==> src/rtl/z16_dma_pkg.sv <==
// Shared definitions for the Z16 data-memory copy/fill engine: widths, word stride
// and the transfer state encoding.
package z16_dma_pkg;

  localparam int Z16_ADDR_W  = 16;
  localparam int Z16_DATA_W  = 16;
  localparam int Z16_LEN_W   = 16;
  localparam int WORD_STRIDE = 2;

  typedef enum logic [1:0] {
    ST_IDLE  = 2'd0,
    ST_READ  = 2'd1,
    ST_WRITE = 2'd2,
    ST_DONE  = 2'd3
  } dma_state_e;

  // The engine owns the memory port only while a word is being moved.
  function automatic logic owns_port(input dma_state_e s);
    return (s == ST_READ) || (s == ST_WRITE);
  endfunction

endpackage

==> src/rtl/z16_dmem_copy_engine_if.sv <==
// Control and data-memory bus of the copy engine. The master modport is the engine
// side; the slave modport is the CPU/memory side.
interface z16_dmem_copy_engine_if
  import z16_dma_pkg::*;
#(
  parameter int ADDR_W = Z16_ADDR_W,
  parameter int DATA_W = Z16_DATA_W,
  parameter int LEN_W  = Z16_LEN_W
) ();

  logic              i_start;
  logic              i_mode_fill;
  logic [ADDR_W-1:0] i_src;
  logic [ADDR_W-1:0] i_dst;
  logic [LEN_W-1:0]  i_len;
  logic [DATA_W-1:0] i_fill_data;
  logic              i_abort;
  logic              o_busy;
  logic              o_done;
  logic              o_aborted;
  logic [LEN_W-1:0]  o_words_done;
  logic [ADDR_W-1:0] o_mem_addr;
  logic              o_mem_wen;
  logic [DATA_W-1:0] o_mem_data;
  logic [DATA_W-1:0] i_mem_data;

  modport master (
    input  i_start, i_mode_fill, i_src, i_dst, i_len, i_fill_data, i_abort, i_mem_data,
    output o_busy, o_done, o_aborted, o_words_done, o_mem_addr, o_mem_wen, o_mem_data
  );

  modport slave (
    output i_start, i_mode_fill, i_src, i_dst, i_len, i_fill_data, i_abort, i_mem_data,
    input  o_busy, o_done, o_aborted, o_words_done, o_mem_addr, o_mem_wen, o_mem_data
  );

endinterface

==> src/rtl/z16_word_addr_counter.sv <==
// Word-aligned byte-address register: loads with bit 0 cleared, steps by one word
// and wraps modulo 2^ADDR_W.
module z16_word_addr_counter
  import z16_dma_pkg::*;
#(
  parameter int ADDR_W = Z16_ADDR_W
) (
  input  logic              i_clk,
  input  logic              i_rst,
  input  logic              load,
  input  logic [ADDR_W-1:0] load_addr,
  input  logic              inc,
  output logic [ADDR_W-1:0] addr
);

  localparam logic [ADDR_W-1:0] ALIGN_MASK = ~ADDR_W'(1);
  localparam logic [ADDR_W-1:0] STRIDE     = ADDR_W'(WORD_STRIDE);

  logic [ADDR_W-1:0] addr_q;

  always_ff @(posedge i_clk) begin
    if (i_rst) begin
      addr_q <= '0;
    end else if (load) begin
      addr_q <= load_addr & ALIGN_MASK;
    end else if (inc) begin
      addr_q <= addr_q + STRIDE;
    end
  end

  assign addr = addr_q;

endmodule

==> src/rtl/z16_dmem_copy_engine.sv <==
// Block copy (mem->mem) / block fill (const->mem) master for the Z16 data-memory port.
// Copy moves one word per READ+WRITE pair; fill issues back-to-back WRITEs.
module z16_dmem_copy_engine
  import z16_dma_pkg::*;
#(
  parameter int ADDR_W = Z16_ADDR_W,
  parameter int DATA_W = Z16_DATA_W,
  parameter int LEN_W  = Z16_LEN_W
) (
  input  logic                    i_clk,
  input  logic                    i_rst,
  z16_dmem_copy_engine_if.master  bus
);

  dma_state_e state_q, state_d;

  logic [LEN_W-1:0]  remaining_q;
  logic [LEN_W-1:0]  words_done_q;
  logic [DATA_W-1:0] data_q;
  logic [DATA_W-1:0] fill_q;
  logic              mode_fill_q;
  logic              aborted_q;
  logic              accept;
  logic              set_abort;
  logic [ADDR_W-1:0] src_addr;
  logic [ADDR_W-1:0] dst_addr;

  logic              busy_c;
  logic              done_c;
  logic              wen_c;
  logic [ADDR_W-1:0] addr_c;
  logic [DATA_W-1:0] wdata_c;

  assign accept = (state_q == ST_IDLE) && bus.i_start;

  z16_word_addr_counter #(.ADDR_W(ADDR_W)) u_src_ctr (
    .i_clk     (i_clk),
    .i_rst     (i_rst),
    .load      (accept),
    .load_addr (bus.i_src),
    .inc       (state_q == ST_READ),
    .addr      (src_addr)
  );

  z16_word_addr_counter #(.ADDR_W(ADDR_W)) u_dst_ctr (
    .i_clk     (i_clk),
    .i_rst     (i_rst),
    .load      (accept),
    .load_addr (bus.i_dst),
    .inc       (state_q == ST_WRITE),
    .addr      (dst_addr)
  );

  always_ff @(posedge i_clk) begin
    if (i_rst) begin
      state_q <= ST_IDLE;
    end else begin
      state_q <= state_d;
    end
  end

  // Abort wins over continuing; a WRITE presented in the abort cycle still commits.
  always_comb begin
    state_d   = state_q;
    set_abort = 1'b0;
    unique case (state_q)
      ST_IDLE: begin
        if (bus.i_start) begin
          if (bus.i_len == '0)    state_d = ST_DONE;
          else if (bus.i_mode_fill) state_d = ST_WRITE;
          else                    state_d = ST_READ;
        end
      end
      ST_READ: begin
        if (bus.i_abort) begin
          state_d   = ST_DONE;
          set_abort = 1'b1;
        end else begin
          state_d = ST_WRITE;
        end
      end
      ST_WRITE: begin
        if (bus.i_abort) begin
          state_d   = ST_DONE;
          set_abort = 1'b1;
        end else if (remaining_q == LEN_W'(1)) begin
          state_d = ST_DONE;
        end else if (mode_fill_q) begin
          state_d = ST_WRITE;
        end else begin
          state_d = ST_READ;
        end
      end
      ST_DONE: state_d = ST_IDLE;
      default: state_d = ST_IDLE;
    endcase
  end

  always_ff @(posedge i_clk) begin
    if (i_rst) begin
      remaining_q  <= '0;
      words_done_q <= '0;
      data_q       <= '0;
      fill_q       <= '0;
      mode_fill_q  <= 1'b0;
      aborted_q    <= 1'b0;
    end else begin
      if (accept) begin
        remaining_q  <= bus.i_len;
        words_done_q <= '0;
        fill_q       <= bus.i_fill_data;
        mode_fill_q  <= bus.i_mode_fill;
        aborted_q    <= 1'b0;
      end
      if (state_q == ST_READ) begin
        data_q <= bus.i_mem_data;
      end
      if (state_q == ST_WRITE) begin
        remaining_q  <= remaining_q - LEN_W'(1);
        words_done_q <= words_done_q + LEN_W'(1);
      end
      if (set_abort) begin
        aborted_q <= 1'b1;
      end
    end
  end

  // Port drive is a pure decode of the registered state.
  always_comb begin
    busy_c  = owns_port(state_q);
    done_c  = 1'b0;
    wen_c   = 1'b0;
    addr_c  = '0;
    wdata_c = '0;
    unique case (state_q)
      ST_READ: begin
        addr_c = src_addr;
      end
      ST_WRITE: begin
        addr_c  = dst_addr;
        wen_c   = 1'b1;
        wdata_c = mode_fill_q ? fill_q : data_q;
      end
      ST_DONE: begin
        done_c = 1'b1;
      end
      default: begin
        done_c = 1'b0;
      end
    endcase
  end

  assign bus.o_busy       = busy_c;
  assign bus.o_done       = done_c;
  assign bus.o_aborted    = aborted_q;
  assign bus.o_words_done = words_done_q;
  assign bus.o_mem_addr   = addr_c;
  assign bus.o_mem_wen    = wen_c;
  assign bus.o_mem_data   = wdata_c;

endmodule

==> src/flat_wrapper.sv <==
// flat-port wrapper written by rule: the top's interface ports become plain ports
module z16_dmem_copy_engine_flat import z16_dma_pkg::*;
#(
  parameter int ADDR_W = Z16_ADDR_W,
  parameter int DATA_W = Z16_DATA_W,
  parameter int LEN_W  = Z16_LEN_W
)
  (i_clk, i_rst, bus_i_start, bus_i_mode_fill, bus_i_src, bus_i_dst, bus_i_len, bus_i_fill_data, bus_i_abort, bus_i_mem_data, bus_o_busy, bus_o_done, bus_o_aborted, bus_o_words_done, bus_o_mem_addr, bus_o_mem_wen, bus_o_mem_data);
  z16_dmem_copy_engine_if #(.ADDR_W(ADDR_W), .DATA_W(DATA_W), .LEN_W(LEN_W)) bus_i ();
  input  logic i_clk;
  input  logic i_rst;
  input wire logic [$bits(bus_i.i_start)-1:0] bus_i_start;
  input wire logic [$bits(bus_i.i_mode_fill)-1:0] bus_i_mode_fill;
  input wire logic [$bits(bus_i.i_src)-1:0] bus_i_src;
  input wire logic [$bits(bus_i.i_dst)-1:0] bus_i_dst;
  input wire logic [$bits(bus_i.i_len)-1:0] bus_i_len;
  input wire logic [$bits(bus_i.i_fill_data)-1:0] bus_i_fill_data;
  input wire logic [$bits(bus_i.i_abort)-1:0] bus_i_abort;
  input wire logic [$bits(bus_i.i_mem_data)-1:0] bus_i_mem_data;
  output wire logic [$bits(bus_i.o_busy)-1:0] bus_o_busy;
  output wire logic [$bits(bus_i.o_done)-1:0] bus_o_done;
  output wire logic [$bits(bus_i.o_aborted)-1:0] bus_o_aborted;
  output wire logic [$bits(bus_i.o_words_done)-1:0] bus_o_words_done;
  output wire logic [$bits(bus_i.o_mem_addr)-1:0] bus_o_mem_addr;
  output wire logic [$bits(bus_i.o_mem_wen)-1:0] bus_o_mem_wen;
  output wire logic [$bits(bus_i.o_mem_data)-1:0] bus_o_mem_data;
  assign bus_i.i_start = bus_i_start;
  assign bus_i.i_mode_fill = bus_i_mode_fill;
  assign bus_i.i_src = bus_i_src;
  assign bus_i.i_dst = bus_i_dst;
  assign bus_i.i_len = bus_i_len;
  assign bus_i.i_fill_data = bus_i_fill_data;
  assign bus_i.i_abort = bus_i_abort;
  assign bus_i.i_mem_data = bus_i_mem_data;
  assign bus_o_busy = bus_i.o_busy;
  assign bus_o_done = bus_i.o_done;
  assign bus_o_aborted = bus_i.o_aborted;
  assign bus_o_words_done = bus_i.o_words_done;
  assign bus_o_mem_addr = bus_i.o_mem_addr;
  assign bus_o_mem_wen = bus_i.o_mem_wen;
  assign bus_o_mem_data = bus_i.o_mem_data;
  z16_dmem_copy_engine #(.ADDR_W(ADDR_W), .DATA_W(DATA_W), .LEN_W(LEN_W)) u_core (.i_clk(i_clk), .i_rst(i_rst), .bus(bus_i));
endmodule
==> config.mk <==
export PLATFORM = asap7
export DESIGN_NAME = z16_dmem_copy_engine_flat
export DESIGN_NICKNAME = d
export VERILOG_FILES = /design/src/rtl/z16_dma_pkg.sv /design/src/rtl/z16_dmem_copy_engine_if.sv /design/src/rtl/z16_word_addr_counter.sv /design/src/rtl/z16_dmem_copy_engine.sv /design/src/flat_wrapper.sv
export SDC_FILE = /design/constraint.sdc
export NUM_CORES = 1
export LEC_CHECK = 0
export BUFFER_PORTS_ARGS = -buffer_cell BUFx3_ASAP7_75t_R
export CAP_MARGIN = 40
export CORE_UTILIZATION = 40
export CORNER = WC
export DETAILED_ROUTE_END_ITERATION = 8
export PLACE_DENSITY_LB_ADDON = 0.1
export REMOVE_ABC_BUFFERS = 1
export SLEW_MARGIN = 30
export SYNTH_ARGS = -nofsm -noshare
export SYNTH_HDL_FRONTEND = slang
export SYNTH_HIERARCHICAL = 1
export SYNTH_MINIMUM_KEEP_SIZE = 0
export SYNTH_SLANG_ARGS = --single-unit
==> constraint.sdc <==
# times in ps, capacitances in fF
create_clock -name i_clk -period 710 [get_ports i_clk]
set_clock_uncertainty 20 [all_clocks]
set_input_delay 142 -clock i_clk [delete_from_list [all_inputs] [get_ports i_clk]]
set_output_delay 142 -clock i_clk [all_outputs]
set_load 1 [all_outputs]
==> After elaboration in Yosys (flattened, before gate mapping) <==
Index checks and enable logic that the tools add are counted.
{ "totals": {"reg_bits": 100, "output_inout_bits": 52, "elab_cells": 54} }
{ "classes": {"muxes": 25, "n_eq_ne": 5, "reduce_logical": 9, "addsub": 4} }
{ "op_table": {"columns": ["operator", "count"], "rows": [
  ["$mux 16", 10],
  ["$add 16x2->16 const B", 2],
  ["$pmux 16 s2", 1],
  ["$add 16x1->16 const B", 1],
  ["$eq 16x1->1 const B", 1],
  ["$logic_not 16->1", 1],
  ["$sub 16x1->16 const B", 1],
  ["$mux 2", 6],
  ["$pmux 2 s4", 1],
  ["$mux 1", 7],
  ["$reduce_bool 2->1", 3],
  ["$eq 2x2->1 const B", 2],
  ["$reduce_or 2->1", 2],
  ["$eq 2x1->1 const B", 1],
  ["$logic_not 2->1", 1],
  ["$ne 2x2->1 const B", 1],
  ["$logic_and 1x1->1", 1],
  ["$logic_or 1x1->1", 1]
]} }

==> Depth between registers and ports, before layout <==
Gate-level depths: netlist (run 1).
{ "logic_depth": {"ltp_word": 4, "depth_mapped": 11, "ltp_nobuf": 7} }

==> Cells and area by module <==
Netlist (run 1), hierarchy kept.
{ "modules_own_cells": {"columns": ["mod", "n_inst", "cells_per_inst", "area_each_um2"], "rows": [
  ["z16_dmem_copy_engine", 1, 498, 60.347],
  ["z16_word_addr_counter", 2, 130, 14.784]
]} }

==> Least setup slack after synthesis (run 1) <==
No wires, ideal clock.
{ "synth_path": {"path_type": "reg-to-reg", "startpoint": "register u_core.state_q[1]", "endpoint": "register u_core.u_dst_ctr.addr_q[10] (netlist: u_core/u_dst_ctr/addr[10])", "period_less_slack_ps": 557.5, "setup_ps": 7.9, "setup_slack_ps": 152.5, "n_path_buf": 3, "path_stages_with_launch": 11, "arrival_time_ps": 529.5, "t_required_ps": 682.1, "cell_sequence": "DFFHQNx1 > INVx1 > NAND2x2 > INVx2 > BUFx2 > BUFx2 > INVx1 > OR4x1 > XNOR2x1 > OA211x2 > BUFx6f"} }
{ "synth_between": {"elab_chain_cells": 3, "elab_cells_between_ends": 5} }
{ "synth_lines": {"columns": ["element", "line", "rtl"], "rows": [
  ["from (decl)", "z16_dmem_copy_engine.sv:15", "dma_state_e state_q, state_d;"],
  ["from (signal assigned)", "z16_dmem_copy_engine.sv:58", "state_q <= state_d;"],
  ["$logic_not 2->1", "z16_dmem_copy_engine.sv:34", "assign accept = (state_q == ST_IDLE) && bus.i_start;"],
  ["$logic_and 1x1->1", "z16_dmem_copy_engine.sv:34", null],
  ["$mux 16 / $reduce_bool 2->1 (equally long branches)", null, null],
  ["to (signal assigned)", "z16_word_addr_counter.sv:25", "addr_q <= load_addr & ALIGN_MASK;"],
  ["to (signal assigned)", "z16_word_addr_counter.sv:27", "addr_q <= addr_q + STRIDE;"],
  ["to (decl)", "z16_word_addr_counter.sv:19", "logic [ADDR_W-1:0] addr_q;"]
]} }
Parallel ways exist; a longest one is shown, timed or not.
A chain may end at the register's enable or synchronous reset.

==> Final worst setup path (run 1) <==
{ "layout_path": {"startpoint": "register u_core.state_q[0]", "endpoint": "output bus_o_mem_addr[3]"} }
{ "layout_between": {"elab_chain_cells": 2, "elab_cells_between_ends": 3} }
{ "layout_lines": {"columns": ["element", "line", "rtl"], "rows": [
  ["$eq 2x2->1 / $eq 2x1->1 (equally long branches)", "z16_dmem_copy_engine.sv:135", "unique case (state_q)"],
  ["$pmux 16 s2 (*)", "z16_dmem_copy_engine.sv:135", null],
  ["to (decl)", "flat_wrapper.sv:24", "output wire logic [$bits(bus_i.o_mem_addr)-1:0] bus_o_mem_addr;"]
]} }
Every way passes the cells marked *; elsewhere a longest branch is shown, timed or not.

==> impl_metrics.csv, run 1 <==
group,metric,value,unit
global_route,grt_max_degree,44,
synthesis,synth_common_cells,"BUFx2 (104), DFFHQNx1 (98), INVx1 (79)",
finish,fillers,1158,
synthesis,yosysMostFrequentCell,"BUFx2",
finish,seqCellArea,28.61,µm²
power,powerDensity,4802,nW/µm²
drt,wl_m4,169,µm
place,portBuffers,133,
finish,layout.nets,884,
power,p_leak,1286,nW
finish,areaGrowthSynthToFinish,11.61,%
floorplanning,die_h,16.99,µm
synthesis,synth_cell_types,41,
setup_path,required,548,ps
drt,first_pass_iters,4,
floorplanning,fp-row-count,55,
finish,antenna_cells,0,
floorplanning,die_x,16.99,µm
synthesis,seq_area_frac_synth,31.78,%
global_route,grt_pass1_vias,6378,
floorplanning,core,222.1,µm²
clock_network,numCtsBuffers,9,
global_route,grt_first_pass_wirelength,3215,µm
synthesis,syn_area_per_cell,0.1186,µm²
timing,min_period,650.0,ps
clock_network,h-tree-depth,3,
timing,relSlewSlack,44.05,%
drt,drc,0,
drt,vias_per_cell,7.440,
drt,routed_wl,2096,µm
finish,instances_no_fill,914,
synthesis,ys_top_cells_by_area,"DFFHQNx1 (32%), BUFx2 (8.4%), OA211x2 (7.8%)",
drt,m2_length,920,µm
timing,drv_slew,0,
drt,postRouteAntennaNets,0,
clock_network,cts_setup_buffers,0,
timing,tns,0,ps
finish,multi_input_area,48.36,µm²
timing,worst_pin_slew,179.0,ps
power,vdd_drop_max,1422,µV
setup_path,cp_max_fo,26,
drt,dr_total_vias,6800,
clock_network,numClockSinks,98,
status,status,"complete, no violations",
drt,drtIter0Drc,222,
timing,clock.fmax,1538,MHz
clock_network,clk_latency,100,ps
timing,post-route-period-util,91.55,%
timing,rsz0062_at_grt,"false",
setup_path,worstSetupPathType,"flip-flop to output pin",
flow_run,max_cap_viol_count,0,
finish,drive_gt1_share,40.67,%
place,gp_congestion,0.5594,
setup_path,crit_start,"u_core/state_q[0]",
timing,finalHoldViolations,0,
global_route,grt-ovfl-total,0,
synthesis,yosysWarnings,35,
setup_path,r2r-start,"u_core/state_q[0]",
clock_network,clockBufferDepth,2,
global_route,track_usage,8.703,%
synthesis,synth_area_leader_cell,"DFFHQNx1",
setup_path,regToRegSetupSlack,124,ps
timing,setup_viol,0,
synthesis,synthesis.area,89.92,µm²
setup_path,startpoint_type,"flip-flop",
clock_network,cts_hold_buf,0,
synthesis,syn_inst,758,
drt,wl_m3,923,µm
floorplanning,dieArea,288.7,µm²
setup_path,arrival,488,ps
clock_network,cts-root-buf,"BUFx4",
setup_path,crit_path_end_kind,"output pin",
drt,post_drt_wl_per_cell,2.293,µm
hold_path,holdCritStartpoint,"bus_i_dst[3]",
synthesis,async_reset_ff_share,0,%
floorplanning,io_pins,137,
place,post-place-cells,892,
clock_network,cts_tree,"built",
synthesis,synth.ff_latch_count,98,
hold_path,hold_class,"primary input to flip-flop",
floorplanning,start_util,40.48,%
clock_network,cts_resized,0,
synthesis,synthFlopType,"DFFHQNx1",
synthesis,synth_top_cell_area_share,31.78,%
clock_network,clkTransAtPathRegs,50,ps
place,dpl.hpwl,1485,µm
## sequential cells by signal, indices dropped and copies added, names as in the netlist
register and cells:
u_core/remaining_q 16, u_core/bus.o_aborted 1, u_core/u_dst_ctr/addr 15, u_core/fill_q 16, u_core/u_src_ctr/addr 15, u_core/bus.o_words_done 16, u_core/data_q 16, u_core/mode_fill_q 1
u_core/state_q 2
## logic make-up (layout without fill, tap and decap cells)
| kind of cell | Yosys count | in the layout | synth area share [%] |
|---|---|---|---|
| XOR/XNOR | 11 | 11 | 1.994 |
| AO/OA/AOI/OAI | 191 | 191 | 24.97 |
| other | 2 | 2 | 0.09729 |
| buffers and inverters | 203 | 249 | 14.33 |
| flip-flops | 98 | 98 | 31.78 |
| AND/OR/NAND/NOR | 252 | 252 | 26.67 |
| adder cells (fa/ha/maj) | 1 | 1 | 0.1459 |
## cell type report
class / instances / share of cell area (%)
flip-flops and latches: 98 / 28.51
repair buffers: 149 / 13.35
clock buffers: 10 / 1.351
clock inverters: 6 / 1.525
inverters: 84 / 3.792
tie cells: 2 / 0.08717
well taps: 110 / 3.196
multi-input cells: 455 / 48.19
## layout by cell type (no fill, tap or decap), drive strengths merged, types with 5 or more instances in the layout
cell | netlist | layout
AO21 | 21 | 21
OA211 | 60 | 60
XNOR2 | 11 | 11
OA21 | 27 | 27
INV | 84 | 86
AND5 | 12 | 12
AO32 | 21 | 21
OR3 | 38 | 38
OR4 | 17 | 17
AOI21 | 19 | 19
DFFHQN | 98 | 98
OR5 | 8 | 8
AOI211 | 5 | 5
BUF | 119 | 159
AND2 | 23 | 23
AND3 | 28 | 28
AO22 | 27 | 27
NOR2 | 24 | 24
NAND2 | 53 | 53
AND4 | 12 | 12
NOR3 | 6 | 6
OR2 | 28 | 28
## metal layers
layer,vias to the layer above,track usage (%),share of wire (%)
M5,0,2.806,4.0
M1,2678,-,-
M4,89,2.489,8.1
M2,3654,21.78,44
M7,-,0,0
M3,379,15.72,44
M6,0,0,0
## path summary, 6_finish.rpt
| path | cells after the start | to |
|---|---|---|
| hold / removal | 3 | u_core/u_dst_ctr/addr[3] |
| setup reg to reg | 7 | u_core/u_dst_ctr/addr[15] |
| hold reg to reg | 2 | u_core/fill_q[8] |
| setup / recovery | 5 | bus_o_mem_addr[3] |
## worst max-delay path, stage by stage (launching register included)
cell and delay, ps:
DFFHQNx1 137, INVx4 58, NAND2x2 28, INVx2 66, AO22x1 66, BUFx3 30
## power by group
| part | switching [mW] | leakage [nW] | internal [mW] |
|---|---|---|---|
| sequential | 0.0264 | 265 | 0.171 |
| clock | 0.0520 | 37.6 | 0.0349 |
| combinational | 0.0974 | 983 | 0.0991 |
| total | 0.176 | 1290 | 0.305 |
## through the flow
step	setup slack [ps]	hold slack, ps	utilization (%)	power, mW	instance area (µm²)
after floorplan	-5.915	83.02	-	0.3473	80.82
after global placement	121.7	90.37	43.45	0.3934	96.52
after detailed placement	111.2	91.60	43.46	0.3952	96.53
after CTS	26.79	45.07	44.76	0.4783	99.42
after global routing	37.15	43.84	45.18	0.4992	100.4
final	59.97	47.86	45.18	0.4819	100.4
No activity file was read; power rests on OpenSTA's default activity.
==> run 2: changes to the inputs <==
--- a/config.mk
+++ b/config.mk
@@ -7,6 +7,8 @@
 export LEC_CHECK = 0
 export BUFFER_PORTS_ARGS = -buffer_cell BUFx3_ASAP7_75t_R
 export CAP_MARGIN = 40
+export CORE_ASPECT_RATIO = 0.8
+export CORE_MARGIN = 1
 export CORE_UTILIZATION = 40
 export CORNER = WC
 export DETAILED_ROUTE_END_ITERATION = 8
==> run 2 against run 1 <==
Against the previous run: power increased by 1.6%; non-clock buffer count increased by 2; final area decreased by 0.25%; sequential power about the same; cell count decreased by 1.1%; combinational power about the same; utilization increased by 0.17 points; sequential cell count unchanged; clock power increased by 9.0%; register-to-register slack improved by 14 ps; via count increased by 1.4%; critical path depth unchanged.
==> impl_metrics.csv, run 2 (synthesis results as in run 1) <==
group,metric,value,unit
status,status,"complete, no violations",
drt,post_drt_wl_per_cell,2.353,µm
drt,m2_length,930,µm
power,p_leak,1294,nW
setup_path,required,548,ps
place,post-place-cells,886,
power,powerDensity,4889,nW/µm²
clock_network,cts_hold_buf,0,
timing,relSlewSlack,43.02,%
finish,antenna_cells,0,
clock_network,numClockSinks,98,
timing,holdWs,47.53,ps
drt,first_pass_iters,4,
clock_network,numCtsBuffers,9,
drt,wl_m3,925,µm
clock_network,clkTransAtPathRegs,50,ps
global_route,track_usage,8.812,%
drt,dr_total_vias,6892,
place,dpl.hpwl,1510,µm
setup_path,arrival,479,ps
timing,post-route-period-util,90.29,%
flow_run,max_cap_viol_count,0,
floorplanning,core,220.8,µm²
clock_network,cts_tree,"built",
setup_path,crit_start,"u_core/state_q[1]",
global_route,grt_max_degree,37,
timing,rsz0062_at_grt,"false",
drt,wl_m4,180,µm
clock_network,clk_latency,100,ps
setup_path,r2r-start,"u_core/state_q[0]",
finish,final_common_cell,"BUFx3",
timing,drv_slew,0,
hold_path,hold_class,"primary input to flip-flop",
floorplanning,dieArea,289.1,µm²
drt,postRouteAntennaNets,0,
place,portBuffers,133,
floorplanning,fp-row-count,49,
clock_network,cts-root-buf,"BUFx4",
timing,clock.fmax,1560,MHz
global_route,grt_pass1_vias,6599,
setup_path,worstSetupPathType,"flip-flop to output pin",
drt,routed_wl,2127,µm
floorplanning,die_h,15.41,µm
finish,mostFrequentLayoutCells,"BUFx3 (134), DFFHQNx1 (97), INVx1 (78)",
finish,instances_no_fill,904,
setup_path,cp_max_fo,26,
setup_path,startpoint_type,"flip-flop",
clock_network,cts_resized,0,
drt,vias_per_cell,7.624,
floorplanning,start_util,40.73,%
finish,layout.nets,886,
finish,drive_gt1_share,40.82,%
clock_network,cts_setup_buffers,0,
hold_path,holdCritStartpoint,"bus_i_src[3]",
floorplanning,die_x,18.76,µm
global_route,grt_first_pass_wirelength,3312,µm
place,gp_congestion,0.5556,
timing,setup_viol,0,
setup_path,cp_slowest_cell,"BUFx2",
setup_path,path_cells,"BUFx2 > NAND2x2 > INVx2 > AO22x1 > BUFx3",
clock_network,h-tree-depth,3,
setup_path,crit_path_end_kind,"output pin",
timing,min_period,641.1,ps
drt,drtIter0Drc,176,
floorplanning,io_pins,137,
finish,areaGrowthSynthToFinish,11.33,%
timing,worst_pin_slew,182.3,ps
clock_network,clockBufferDepth,2,
timing,finalHoldViolations,0,
timing,tns,0,ps
power,vdd_drop_max,2350,µV
global_route,grt-ovfl-total,0,
setup_path,slowest_delay,90,ps
power,finalPower,0.4894,mW
drt,drc,0,
-- run 2: cell count changes in the layout (fill, tap and decap cells not counted), sizes merged --
| cell | delta |
|---|---|
| BUF | +3 |
| INV | +1 |
| CKINVDC | -2 |
-- run 2: cell type report --
| cell class | count | area, µm² |
|---|---|---|
| Fill cell | 1172 | 120.7 |
| Multi-Input combinational cell | 455 | 48.36 |
| Sequential cell | 98 | 28.61 |
| Timing Repair Buffer | 151 | 13.65 |
| Inverter | 84 | 3.805 |
| Tap cell | 98 | 2.858 |
| Clock buffer | 11 | 1.793 |
| Clock inverter | 5 | 0.9477 |
| Tie cell | 2 | 0.08748 |
-- run 2: per-layer routing --
layer / vias to the layer above / track usage, % / part of all wire, %
M1: 2682 / - / -
M3: 401 / 15.65 / 43
M4: 92 / 2.750 / 8.5
M7: - / 0 / 0
M5: 0 / 2.938 / 4.3
M6: 0 / 0 / 0
M2: 3717 / 22.04 / 44
-- run 2: critical path: cells and delay by family, from the launching register on --
kind / cells / cell delay (ps)
buffers and inverters: 3 / 185
DFF: 1 / 89
AOI/OAI and AO/OA: 1 / 65
and+or+nand+nor: 1 / 35
-- run 2: report_power, final --
part | switching [mW] | internal, mW
logic | 0.0985 | 0.0982
registers | 0.0258 | 0.171
clock network | 0.0502 | 0.0444
-- run 2: metrics by stage --
| stage | utilization (%) | setup WS, ps | cell area, µm² |
|---|---|---|---|
| after detailed placement | 43.97 | 145.6 | 97.07 |
| after global placement | 43.61 | 140.7 | 96.27 |
| final | 45.35 | 68.94 | 100.1 |
| after floorplan | - | -5.915 | 80.82 |
| after CTS | 45.21 | 61.68 | 99.81 |
| after global routing | 45.35 | 37.13 | 100.1 |
-- run 2: path summary, 6_finish.rpt --
kind / endpoint / slack, ps / depth (start not counted)
hold reg to reg: u_core/fill_q[8] / 93 / 2
hold / removal: u_core/u_src_ctr/addr[3] / 48 / 3
setup reg to reg: u_core/remaining_q[3] / 138 / 6
setup / recovery: bus_o_mem_addr[1] / 69 / 5
